===== src/rtl/lc3_controller_mc_pkg.sv =====
// Shared types and constants for the multicycle LC-3 controller: FSM states,
// datapath select encodings, ALU operations and opcode values.
package lc3_controller_mc_pkg;

    typedef enum logic [4:0] {
        FETCH0, FETCH1, FETCH2, DECODE,
        ALU, BR, JMP, JSR0, JSR1,
        LDADDR, LDRD, LDIND, LDRD2, LDWB,
        STADDR, STRD, STIND, STMDR, STWR,
        LEA, TRAP0, TRAP1, TRAP2, TRAP3,
        HALT
    } state_t;

    typedef enum logic [1:0] {
        PC_INC = 2'b00,
        PC_EAB = 2'b01,
        PC_BUS = 2'b10
    } selPC_t;

    typedef enum logic [1:0] {
        EAB2_ZERO  = 2'b00,
        EAB2_OFF6  = 2'b01,
        EAB2_OFF9  = 2'b10,
        EAB2_OFF11 = 2'b11
    } selEAB2_t;

    typedef enum logic [1:0] {
        ALU_ADD  = 2'b00,
        ALU_AND  = 2'b01,
        ALU_NOT  = 2'b10,
        ALU_PASS = 2'b11
    } aluControl_t;

    localparam logic [3:0] OPCODE_BR   = 4'b0000;
    localparam logic [3:0] OPCODE_ADD  = 4'b0001;
    localparam logic [3:0] OPCODE_LD   = 4'b0010;
    localparam logic [3:0] OPCODE_ST   = 4'b0011;
    localparam logic [3:0] OPCODE_JSR  = 4'b0100;
    localparam logic [3:0] OPCODE_AND  = 4'b0101;
    localparam logic [3:0] OPCODE_LDR  = 4'b0110;
    localparam logic [3:0] OPCODE_STR  = 4'b0111;
    localparam logic [3:0] OPCODE_RTI  = 4'b1000;
    localparam logic [3:0] OPCODE_NOT  = 4'b1001;
    localparam logic [3:0] OPCODE_LDI  = 4'b1010;
    localparam logic [3:0] OPCODE_STI  = 4'b1011;
    localparam logic [3:0] OPCODE_JMP  = 4'b1100;
    localparam logic [3:0] OPCODE_RES  = 4'b1101;
    localparam logic [3:0] OPCODE_LEA  = 4'b1110;
    localparam logic [3:0] OPCODE_TRAP = 4'b1111;

    // Branch condition: any requested condition code that is currently set.
    function automatic logic brTaken(input logic [2:0] nzp, input logic n,
                                     input logic z, input logic p);
        return (n & nzp[2]) | (z & nzp[1]) | (p & nzp[0]);
    endfunction

endpackage


===== src/rtl/lc3_mem_wait.sv =====
// Memory completion source: either the memReady handshake or a fixed-latency
// counter that runs only while the controller sits in a memory state.
module lc3_mem_wait #(
    parameter bit          USE_MEM_READY = 1'b1,
    parameter int unsigned MEM_LATENCY   = 32'd1
) (
    input  logic clk,
    input  logic reset,
    input  logic active,
    input  logic memReady,
    output logic memDone
);

    logic [3:0] waitCnt_r;
    logic       latDone_s;

    assign latDone_s = (waitCnt_r == 4'(MEM_LATENCY - 32'd1));
    assign memDone   = USE_MEM_READY ? memReady : latDone_s;

    // Wait counter: clears whenever an access finishes or no access is in progress
    always_ff @(posedge clk) begin
        if (reset) begin
            waitCnt_r <= 4'd0;
        end else if (!active || memDone) begin
            waitCnt_r <= 4'd0;
        end else begin
            waitCnt_r <= waitCnt_r + 4'd1;
        end
    end

endmodule


===== src/rtl/lc3_controller_mc.sv =====
// Multicycle LC-3 control FSM (all instructions but RTI). Datapath controls are
// decoded from the registered state; illegal and halted are registered flags.
module lc3_controller_mc
    import lc3_controller_mc_pkg::*;
#(
    parameter bit          USE_MEM_READY = 1'b1,
    parameter int unsigned MEM_LATENCY   = 32'd1
) (
    input  logic        clk,
    input  logic        reset,
    input  logic [15:0] ir,
    input  logic        flagN,
    input  logic        flagZ,
    input  logic        flagP,
    input  logic        memReady,
    output logic        enaMARM,
    output logic        enaPC,
    output logic        enaMDR,
    output logic        enaALU,
    output logic        selMAR,
    output logic [1:0]  selPC,
    output logic        selEAB1,
    output logic [1:0]  selEAB2,
    output logic        ldPC,
    output logic        ldMAR,
    output logic        ldMDR,
    output logic        ldIR,
    output logic        regWE,
    output logic        flagWE,
    output logic        memWE,
    output logic        memRE,
    output logic        selMDR,
    output logic [2:0]  DR,
    output logic [2:0]  SR1,
    output logic [2:0]  SR2,
    output aluControl_t aluControl,
    output logic        halted,
    output logic        illegal
);

    state_t     state_r;
    logic [3:0] opcode_s;
    logic       memActive_s;
    logic       memDone_s;
    logic       unusedIr_s;

    assign opcode_s    = ir[15:12];
    assign unusedIr_s  = ^ir[5:3];
    assign memActive_s = (state_r == FETCH1) || (state_r == LDRD) || (state_r == LDRD2) ||
                         (state_r == STRD) || (state_r == TRAP2) || (state_r == STWR);

    lc3_mem_wait #(
        .USE_MEM_READY (USE_MEM_READY),
        .MEM_LATENCY   (MEM_LATENCY)
    ) memWait (
        .clk      (clk),
        .reset    (reset),
        .active   (memActive_s),
        .memReady (memReady),
        .memDone  (memDone_s)
    );

    // State sequencing plus the sticky illegal/halted flags
    always_ff @(posedge clk) begin
        if (reset) begin
            state_r <= FETCH0;
            illegal <= 1'b0;
            halted  <= 1'b0;
        end else begin
            case (state_r)
                FETCH0: state_r <= FETCH1;
                FETCH1: if (memDone_s) state_r <= FETCH2;
                FETCH2: state_r <= DECODE;
                DECODE: begin
                    case (opcode_s)
                        OPCODE_ADD, OPCODE_AND, OPCODE_NOT:  state_r <= ALU;
                        OPCODE_BR:                           state_r <= BR;
                        OPCODE_JMP:                          state_r <= JMP;
                        OPCODE_JSR:                          state_r <= JSR0;
                        OPCODE_LD, OPCODE_LDR, OPCODE_LDI:   state_r <= LDADDR;
                        OPCODE_ST, OPCODE_STR, OPCODE_STI:   state_r <= STADDR;
                        OPCODE_LEA:                          state_r <= LEA;
                        OPCODE_TRAP:                         state_r <= TRAP0;
                        default: begin
                            state_r <= HALT;
                            illegal <= 1'b1;
                            halted  <= 1'b1;
                        end
                    endcase
                end
                JSR0:   state_r <= JSR1;
                LDADDR: state_r <= LDRD;
                LDRD:   if (memDone_s) state_r <= (opcode_s == OPCODE_LDI) ? LDIND : LDWB;
                LDIND:  state_r <= LDRD2;
                LDRD2:  if (memDone_s) state_r <= LDWB;
                STADDR: state_r <= (opcode_s == OPCODE_STI) ? STRD : STMDR;
                STRD:   if (memDone_s) state_r <= STIND;
                STIND:  state_r <= STMDR;
                STMDR:  state_r <= STWR;
                STWR:   if (memDone_s) state_r <= FETCH0;
                TRAP0:  state_r <= TRAP1;
                TRAP1:  state_r <= TRAP2;
                TRAP2:  if (memDone_s) state_r <= TRAP3;
                HALT: begin
                    state_r <= HALT;
                    halted  <= 1'b1;
                end
                default: state_r <= FETCH0;
            endcase
        end
    end

    // Datapath control decode from the current state
    always_comb begin
        enaMARM    = 1'b0;
        enaPC      = 1'b0;
        enaMDR     = 1'b0;
        enaALU     = 1'b0;
        selMAR     = 1'b0;
        selPC      = PC_INC;
        selEAB1    = 1'b0;
        selEAB2    = EAB2_ZERO;
        ldPC       = 1'b0;
        ldMAR      = 1'b0;
        ldMDR      = 1'b0;
        ldIR       = 1'b0;
        regWE      = 1'b0;
        flagWE     = 1'b0;
        memWE      = 1'b0;
        memRE      = 1'b0;
        selMDR     = 1'b0;
        DR         = ir[11:9];
        SR1        = 3'd0;
        SR2        = ir[2:0];
        aluControl = ALU_PASS;
        case (state_r)
            FETCH0: begin
                enaPC = 1'b1;
                ldMAR = 1'b1;
            end
            FETCH1: begin
                memRE  = 1'b1;
                selMDR = 1'b1;
                ldMDR  = memDone_s;
                ldPC   = memDone_s;
            end
            FETCH2: begin
                enaMDR = 1'b1;
                ldIR   = 1'b1;
            end
            ALU: begin
                regWE  = 1'b1;
                enaALU = 1'b1;
                flagWE = 1'b1;
                SR1    = ir[8:6];
                case (opcode_s)
                    OPCODE_ADD: aluControl = ALU_ADD;
                    OPCODE_AND: aluControl = ALU_AND;
                    default:    aluControl = ALU_NOT;
                endcase
            end
            BR: begin
                if (brTaken(ir[11:9], flagN, flagZ, flagP)) begin
                    ldPC    = 1'b1;
                    selPC   = PC_EAB;
                    selEAB2 = EAB2_OFF9;
                end else begin
                    ldPC    = 1'b0;
                end
            end
            JMP: begin
                ldPC    = 1'b1;
                selPC   = PC_EAB;
                selEAB1 = 1'b1;
                SR1     = ir[8:6];
            end
            JSR0, TRAP0: begin
                DR    = 3'd7;
                regWE = 1'b1;
                enaPC = 1'b1;
            end
            JSR1: begin
                ldPC  = 1'b1;
                selPC = PC_EAB;
                if (ir[11]) begin
                    selEAB2 = EAB2_OFF11;
                end else begin
                    selEAB1 = 1'b1;
                    SR1     = ir[8:6];
                end
            end
            LDADDR, STADDR: begin
                ldMAR   = 1'b1;
                enaMARM = 1'b1;
                if ((opcode_s == OPCODE_LDR) || (opcode_s == OPCODE_STR)) begin
                    selEAB1 = 1'b1;
                    selEAB2 = EAB2_OFF6;
                    SR1     = ir[8:6];
                end else begin
                    selEAB2 = EAB2_OFF9;
                end
            end
            LDRD, LDRD2, STRD, TRAP2: begin
                memRE  = 1'b1;
                selMDR = 1'b1;
                ldMDR  = memDone_s;
            end
            LDIND, STIND: begin
                ldMAR  = 1'b1;
                enaMDR = 1'b1;
            end
            LDWB: begin
                regWE  = 1'b1;
                enaMDR = 1'b1;
                flagWE = 1'b1;
            end
            STMDR: begin
                ldMDR  = 1'b1;
                enaALU = 1'b1;
                SR1    = ir[11:9];
            end
            STWR: memWE = 1'b1;
            LEA: begin
                regWE   = 1'b1;
                enaMARM = 1'b1;
                selEAB2 = EAB2_OFF9;
            end
            TRAP1: begin
                ldMAR   = 1'b1;
                enaMARM = 1'b1;
                selMAR  = 1'b1;
            end
            TRAP3: begin
                ldPC   = 1'b1;
                selPC  = PC_BUS;
                enaMDR = 1'b1;
            end
            default: begin
            end
        endcase
    end

endmodule


===== config.mk =====
export PLATFORM = asap7
export DESIGN_NAME = lc3_controller_mc
export DESIGN_NICKNAME = d
export VERILOG_FILES = /design/src/rtl/lc3_controller_mc_pkg.sv /design/src/rtl/lc3_mem_wait.sv /design/src/rtl/lc3_controller_mc.sv
export SDC_FILE = /design/constraint.sdc
export NUM_CORES = 1
export LEC_CHECK = 0
export ABC_AREA = 1
export BUFFER_PORTS_ARGS = -buffer_cell BUFx4_ASAP7_75t_R
export CORE_MARGIN = 2
export CORE_UTILIZATION = 40
export CORNER = TC
export DETAILED_ROUTE_END_ITERATION = 8
export PLACE_DENSITY_LB_ADDON = 0.05
export SYNTH_ARGS = -nofsm -noshare
export SYNTH_HDL_FRONTEND = slang
export SYNTH_HIERARCHICAL = 1
export SYNTH_MINIMUM_KEEP_SIZE = 0
export SYNTH_SLANG_ARGS = --single-unit

===== constraint.sdc =====
# times in ps, capacitances in fF
create_clock -name clk -period 400 [get_ports clk]
set_input_delay 80 -clock clk [delete_from_list [all_inputs] [get_ports clk]]
set_output_delay 80 -clock clk [all_outputs]
set_load 0.5 [all_outputs]

==> flow_summary.ini, run 1 <==
[sta]
fin_crit_sh = 0.965
tightest_slew_ps = 83.3
clock.fmax_ghz = 2.59
rsz0062_at_grt = no
setup_viol = 0
maxSlewViolCount = 0
fin_skew_ps = 1.71
setup-tns-final_ps = 0
maxSlewHeadroom = 0.740
post-route-min-period_ps = 386
whs_ps = 53.0
final_hold_viol_count = 0

[floorplan]
die_w_um = 11.3
dieArea_um2 = 127
pin_count = 54
coreArea_um2 = 50.4
rows = 26
start_util = 0.417
die_y_um = 11.3

[critical_path]
critical_path_class = reg -> out
crit_path_start_kind = register
cp_data_arrival_time_ps = 306
r2r-start = state_r[0]$_SDFFE_PP0P_
critPathMaxFanout = 5
endpoint_kind = output pin
crit_required_ps = 320
r2r-end = state_r[1]$_SDFFE_PP0P_
rrSetupSlack_ps = 93
rr_worst_depth = 10

[synth]
yosysMostFrequentCell = NOR2x1
synthArstFlopShare = 0
syn_inst = 198
ys.flop_type = DFFHQNx1
synth.yosys.seq_area_share = 0.0970
syn_nets = 220
synth_commonest_cells = NOR2x1 (32), INVx1 (24), NAND2x1 (24)
synthesis.area_um2 = 21.0
yosysUniqueCellTypes = 31
yosysTopAreaCell = NOR2x1
avgSynthCellArea_um2 = 0.106
synth_seq_cells = 7
ys_top_cells_by_area = NOR2x1 (13%), NAND2x1 (10%), DFFHQNx1 (9.7%)
yosys.area.top_type_share = 0.133
synth-warning-count = 33

[cts]
max-clock-path-buffers = 2
clock-sinks = 7
numCtsBuffers = 3
cts_root_buf = BUFx2
htree_num_levels = 1
cts_tree = built
cts_setup_buffers = 0
clock_latency_ps = 38
clk_pin_slew_ps = 16

[routing]
drtIter0Drc = 13
wire_per_inst_um = 1.71
routed_wl_um = 505
routed-via-count = 1684
antenna_left = 0
viasPerCell = 5.71
drc = 0
dr.pass1.iters = 3

[global_route]
grt_overflow = 0
grt_pass1_vias = 1629
grt_max_degree = 8
grt_pass1_wl_um = 796
grt_usage = 0.0492

[hold_path]
min_path_type = reg -> reg
worstHoldStart = halted$_SDFFE_PP0P_
holdPathEnd = halted$_SDFFE_PP0P_
hold_path_depth = 1

[finish]
layout-drive-gt1-share = 0.403
syn_to_final_growth_pct = 29.1
num_antenna_cells = 0
fin_nets = 266

[run]
drv_cap = 0

[place]
hpwl_um = 461
port_buffers = 44
gp_congestion = 0.546

[pwr]
p_leak_nw = 27.1
cellPowerDensity_nw_per_um2 = 11000
power.total_w = 0.000299
ir_drop_mv = 2.17

[outcome]
status = finished clean
[placed cells by master, fill, tap and decap left out, types with 2 or more instances in the layout]
cell	synthesis	layout
AOI21x1	10	10
AND3x1	5	5
NOR2x2	11	12
OR2x2	5	5
INVx1	24	23
OAI21x1	11	11
INVx3	3	3
NAND3x1	11	11
INVx4	3	3
AOI211x1	2	2
NAND2x2	4	4
NOR2x1	32	31
DFFHQNx2	0	2
AND2x2	5	5
BUFx4	0	44
DFFHQNx1	7	5
AND2x4	2	2
AO21x1	7	7
OAI22x1	3	3
INVx2	4	5
BUFx2	6	4
NOR3x1	3	2
AND4x1	2	2
NAND2x1	24	24
OR3x1	5	5
OR4x1	2	2
BUFx3	0	5
[worst max-delay path, cell delays in order (launching register included)]
cell      delay [ps]
DFFHQNx2          77
INVx2             24
NOR2x2            23
NAND2x1           31
AOI21x1           23
AOI211x1          37
OAI22x1           21
BUFx4             30
[state kept, by name, indices dropped and copies added (netlist names)]
signal,flops
state_r,5
halted,1
illegal,1
[how the worst max path moves through the flow]
stage | cells after the start | startpoint | endpoint
after floorplan | 8 | state_r[0]$_SDFFE_PP0P_ | SR1[0]
after global placement | 7 | state_r[1]$_SDFFE_PP0P_ | SR1[1]
after detailed placement | 7 | state_r[1]$_SDFFE_PP0P_ | SR1[2]
after CTS | 7 | state_r[1]$_SDFFE_PP0P_ | SR1[2]
after global routing | 8 | state_r[2]$_SDFFE_PP0P_ | SR1[2]
final | 7 | state_r[1]$_SDFFE_PP0P_ | SR1[0]
[area by class of cell]
class	instances	area [um2]
clock buffer	4	0.292
fill	321	23.3
inverter	35	1.90
multi-input combinational	148	16.5
sequential	7	2.07
tap	52	1.52
timing repair buffer	49	4.93
[per-stage QoR]
step                      instances   util  area [um2]  setup slack, ps
after global placement          291  0.528        26.6             43.2
final                           295  0.539        27.2             13.8
after CTS                       295  0.534        26.9             1.58
after floorplan                 198      -        21.0             79.3
after detailed placement        291  0.528        26.6             41.7
after global routing            295  0.539        27.2            0.306
[metal layers]
| metal | track usage | vias to the layer above | wire length (um) |
|---|---|---|---|
| M3 | 0.0982 | 67 | 237 |
| M2 | 0.107 | 860 | 202 |
| M1 | - | 715 | - |
| M7 | 0 | - | 0 |
| M6 | 0 | 0 | 0 |
| M4 | 0.0112 | 42 | 29 |
| M5 | 0.0221 | 0 | 36 |
[where the power goes]
part           internal [W]  switching, W  total (W)
Clock             0.0000101    0.00000802  0.0000181
Combinational      0.000106      0.000133   0.000239
Sequential        0.0000320    0.00000968  0.0000417
[cells by family after synthesis]
kind of cell,synth area share
compound gates,0.194
buf+inv,0.130
flops,0.0970
simple gates,0.579
[timing repair]
| item | in CTS | in global routing |
|---|---|---|
| setup endpoints to repair | 3 | 6 |
| pin swaps | 0 | 2 |
| hold buffers | 0 | 0 |
| resized for setup | 1 | 4 |
Note: power is estimated with default switching activity, not from simulation.
==> inputs of run 2 (changes only) <==
ABC_AREA = 0   (was 1)
==> run 2 against run 1 <==
Final cell count is 11% lower. Global-route usage rose by 0.97 points. Flip-flop and latch count did not move. Synthesized cell count decreased by 10%. Synthesized area fell by 12%. Utilization up 0.93 points. Critical path depth is the same. Via count increased by 14%. Sequential share of layout area rose by 0.96 points. Cell area decreased by 12%. Total power rose by 8.8%. Maximum frequency down 0.42%.
==> flow_summary.ini, run 2 <==
[synth]
synthesis.area_um2 = 18.5
synth-warning-count = 33
syn_nets = 200
avgSynthCellArea_um2 = 0.104
syn_inst = 178

[pwr]
p_clk_frac = 0.057
pwr-share-seq = 0.125
ir_drop_mv = 1.94
cellPowerDensity_nw_per_um2 = 13700
p_int_w = 0.000186
power_switching_w = 0.000139
switching_share = 0.428
power.total_w = 0.000325
combPwrFrac = 0.818
p_leak_nw = 24.7

[cts]
cts_setup_buffers = 0
cts_tree = built
cts_hold_buf = 0
htree_num_levels = 1
max-clock-path-buffers = 2
clk_pin_slew_ps = 17
clock-sinks = 7
cts_root_buf = BUFx2
clock_latency_ps = 38
cts-resized-gates = 0
numCtsBuffers = 3

[global_route]
grt_pass1_vias = 1747
grt_usage = 0.0589
grt_overflow = 0
grt_max_degree = 26
grt_pass1_wl_um = 887

[sta]
fin_skew_ps = 2.05
post-route-min-period_ps = 388
setup-tns-final_ps = 0
maxSlewHeadroom = 0.696
setup_viol = 0
clock.fmax_ghz = 2.58
tightest_slew_ps = 97.4
fin_crit_sh = 0.969
final_hold_viol_count = 0
maxSlewViolCount = 0
rsz0062_at_grt = no

[hold_path]
min_path_type = in -> reg

[floorplan]
die_y_um = 10.8
dieArea_um2 = 117
pin_count = 54
coreArea_um2 = 43.4
start_util = 0.426
die_w_um = 10.8
rows = 24

[routing]
dr.pass1.iters = 3
antenna_left = 0
routed-via-count = 1914
viasPerCell = 7.28
routed-wl-m4_um = 79
drc = 0
routed_wl_um = 573
wl_m3_um = 253
wl_m2_um = 210
wire_per_inst_um = 2.18
drtIter0Drc = 42

[finish]
layout-drive-gt1-share = 0.465
syn_to_final_growth_pct = 28.6
final_common_cell = BUFx4
num-fill-cells = 256
top_regs = state_r: 5 flops, halted: 1 flops, illegal: 1 flops
top_register = state_r
largest_reg_flops = 5
num_antenna_cells = 0
layout_common_cells = BUFx4 (44), AND3x1 (20), AND2x2 (19)
fin_nets = 238

[critical_path]
critical_path_class = reg -> out
crit_path_start_kind = register
cp_data_arrival_time_ps = 308
crit_required_ps = 320
critPathMaxFanout = 13
endpoint_kind = output pin

[place]
port_buffers = 44
hpwl_um = 445
gp_congestion = 0.541

[run]
drv_cap = 0

[outcome]
status = finished clean
## run 2: cell count changes in the layout (fill, tap and decap cells not counted), moves of 12 or more
cell	before	now
NOR2x1	31	7
AND2x2	5	19
NOR2x2	12	0
AND3x1	5	20
NAND2x1	24	6
## run 2: layout make-up
type	count	area, um2	share of cell area
tap	48	1.40	0.0589
multi-input combinational	136	14.1	0.593
timing repair buffer	53	5.28	0.222
sequential	7	2.04	0.0858
inverter	15	0.656	0.0276
clock buffer	4	0.292	0.0123
## run 2: through the flow
stage	instance area, um2	instances	hold slack (ps)	utilization	worst slack (ps)
2_1_floorplan	18.5	178	66.7	-	80.5
3_3_place_gp	23.5	259	67.4	0.541	48.1
6_report	23.8	263	60.1	0.548	12.2
3_5_place_dp	23.5	259	68.0	0.541	46.5
4_1_cts	23.8	263	60.2	0.548	13.4
5_1_grt	23.8	263	59.9	0.548	3.75
## run 2: power groups by stage
stage / clock, W / combinational (W) / sequential (W)
after global routing: 0.0000198 / 0.000278 / 0.0000409
after CTS: 0.0000186 / 0.000266 / 0.0000405
after detailed placement: 0 / 0.000265 / 0.0000412
final: 0.0000186 / 0.000266 / 0.0000406
after global placement: 0 / 0.000265 / 0.0000410
after floorplan: 0 / 0.000202 / 0.0000383
## run 2: metal layers
| metal | share of wire | global-route usage |
|---|---|---|
| M5 | 0.052 | 0.0215 |
| M6 | 0 | 0 |
| M2 | 0.37 | 0.126 |
| M4 | 0.14 | 0.0350 |
| M7 | 0 | 0 |
| M3 | 0.44 | 0.106 |
## run 2: worst max-delay path: stages (launching register included)
cell	delay, ps
DFFHQNx1	58
BUFx3	35
AND2x2	29
AND2x2	22
OA211x2	34
AO221x1	36
AO22x1	28
BUFx4	26
## run 2: final timing paths
path                           startpoint                       to  slack, ps  cells past startpoint
setup / recovery  state_r[1]$_SDFFE_PP0P_                   SR1[2]         12                      7
hold / removal                      reset  state_r[3]$_SDFFE_PP0P_         60                      2
setup reg to reg  state_r[4]$_SDFFE_PP0P_  state_r[1]$_SDFFE_PP0P_         83                      5
hold reg to reg       halted$_SDFFE_PP0P_      halted$_SDFFE_PP0P_         68                      2
==> inputs of run 3 (changes only) <==
clock period = 492 ps   (was 400 ps; I/O delays follow)
==> run 3 against run 2 <==
Global-route usage hardly changed. Non-clock buffer count is 5 lower. Utilization is 1.0 points lower. Die area unchanged. Combinational power decreased by 23%. Critical path type unchanged. Largest cell class unchanged.
==> flow_summary.ini, run 3 (synthesized netlist as in run 2, its figures left out) <==
[cts]
cts_tree = built
max-clock-path-buffers = 2
cts_setup_buffers = 0
clock-sinks = 7
clk_pin_slew_ps = 17
htree_num_levels = 1
cts-resized-gates = 0
cts_hold_buf = 0
clock_latency_ps = 38
numCtsBuffers = 3
cts_root_buf = BUFx2

[routing]
wl_m3_um = 253
drc = 0
viasPerCell = 7.43
routed_wl_um = 568
drtIter0Drc = 63
dr.pass1.iters = 3
antenna_left = 0
routed-wl-m4_um = 88
wire_per_inst_um = 2.20
routed-via-count = 1917
wl_m2_um = 195

[finish]
layout-drive-gt1-share = 0.452
final_common_cell = BUFx4
top_register = state_r
largest_reg_flops = 5
num_antenna_cells = 0
fin_nets = 233
final_area_um2 = 23.3
layout_common_cells = BUFx4 (44), AND3x1 (20), AND2x2 (19)
syn_to_final_growth_pct = 26.3
top_regs = state_r: 5 flops, halted: 1 flops, illegal: 1 flops

[sta]
post-route-min-period_ps = 460
fin_skew_ps = 2.33
maxSlewHeadroom = 0.572
setup_viol = 0
maxSlewViolCount = 0
setup-tns-final_ps = 0
tightest_slew_ps = 137
fin_crit_sh = 0.936
whs_ps = 68.6
rsz0062_at_grt = no
clock.fmax_ghz = 2.17
final_hold_viol_count = 0

[global_route]
grt_max_degree = 26
grt_pass1_vias = 1705
grt_usage = 0.0587
grt_overflow = 0
grt_pass1_wl_um = 885

[floorplan]
die_y_um = 10.8
rows = 24
pin_count = 54
start_util = 0.426
die_w_um = 10.8
coreArea_um2 = 43.4
dieArea_um2 = 117

[place]
gp_congestion = 0.535
dpl_cell_area_um2 = 23.1
port_buffers = 44
hpwl_um = 437

[run]
drv_cap = 0

[pwr]
ir_drop_mv = 1.60
cellPowerDensity_nw_per_um2 = 11000
p_leak_nw = 23.9

[critical_path]
critical_path_class = reg -> out
crit_path_start_kind = register
crit_required_ps = 394
critPathMaxFanout = 14
endpoint_kind = output pin
cp_data_arrival_time_ps = 362

[hold_path]
min_path_type = reg -> reg

[outcome]
status = finished clean
## run 3: cell count changes in the layout (fill, tap and decap cells not counted), sizes merged
cell | previous run | this run
BUF | 57 | 52
## run 3: per-layer routing
| layer | up-vias | part of all wire | global-route usage |
|---|---|---|---|
| M1 | 731 | - | - |
| M2 | 1023 | 0.34 | 0.123 |
| M3 | 132 | 0.45 | 0.107 |
| M4 | 31 | 0.15 | 0.0386 |
| M5 | 0 | 0.053 | 0.0186 |
| M6 | 0 | 0 | 0 |
| M7 | - | 0 | 0 |
## run 3: power by group
group / switching, W / internal [W]
sequential: 0.0000121 / 0.0000265
clock: 0.00000694 / 0.00000819
combinational: 0.0000921 / 0.000111
total: 0.000111 / 0.000146
## run 3: layout make-up
| type | count | area [um2] |
|---|---|---|
| multi-input combinational | 136 | 14.1 |
| timing repair buffer | 48 | 4.84 |
| tap | 48 | 1.40 |
| inverter | 15 | 0.656 |
| fill | 261 | 20.0 |
| sequential | 7 | 2.04 |
| clock buffer | 4 | 0.292 |
## run 3: worst max-delay path: stages, from the launching register on
cell and delay (ps):
DFFHQNx1 99, INVx1 58, AND3x1 36, OA211x2 37
AO221x1 37, AO22x1 28, BUFx4 26
## run 3: worst paths after layout
| path | start | endpoint | slack [ps] | depth (start not counted) |
|---|---|---|---|---|
| max | state_r[1]$_SDFFE_PP0P_ | SR1[0] | 32 | 6 |
| min | halted$_SDFFE_PP0P_ | halted$_SDFFE_PP0P_ | 69 | 2 |
| max reg2reg | state_r[1]$_SDFFE_PP0P_ | state_r[1]$_SDFFE_PP0P_ | 145 | 5 |
| min reg2reg | halted$_SDFFE_PP0P_ | halted$_SDFFE_PP0P_ | 69 | 2 |
## run 3: per-stage QoR
| stage | power (W) | util | setup slack [ps] | cells |
|---|---|---|---|---|
| after global routing | 0.000269 | 0.538 | 21.0 | 258 |
| final | 0.000257 | 0.538 | 31.6 | 258 |
| after global placement | 0.000242 | 0.531 | 83.8 | 254 |
| after detailed placement | 0.000243 | 0.531 | 80.0 | 254 |
| after CTS | 0.000258 | 0.538 | 35.3 | 258 |
| after floorplan | 0.000195 | - | 137 | 178 |
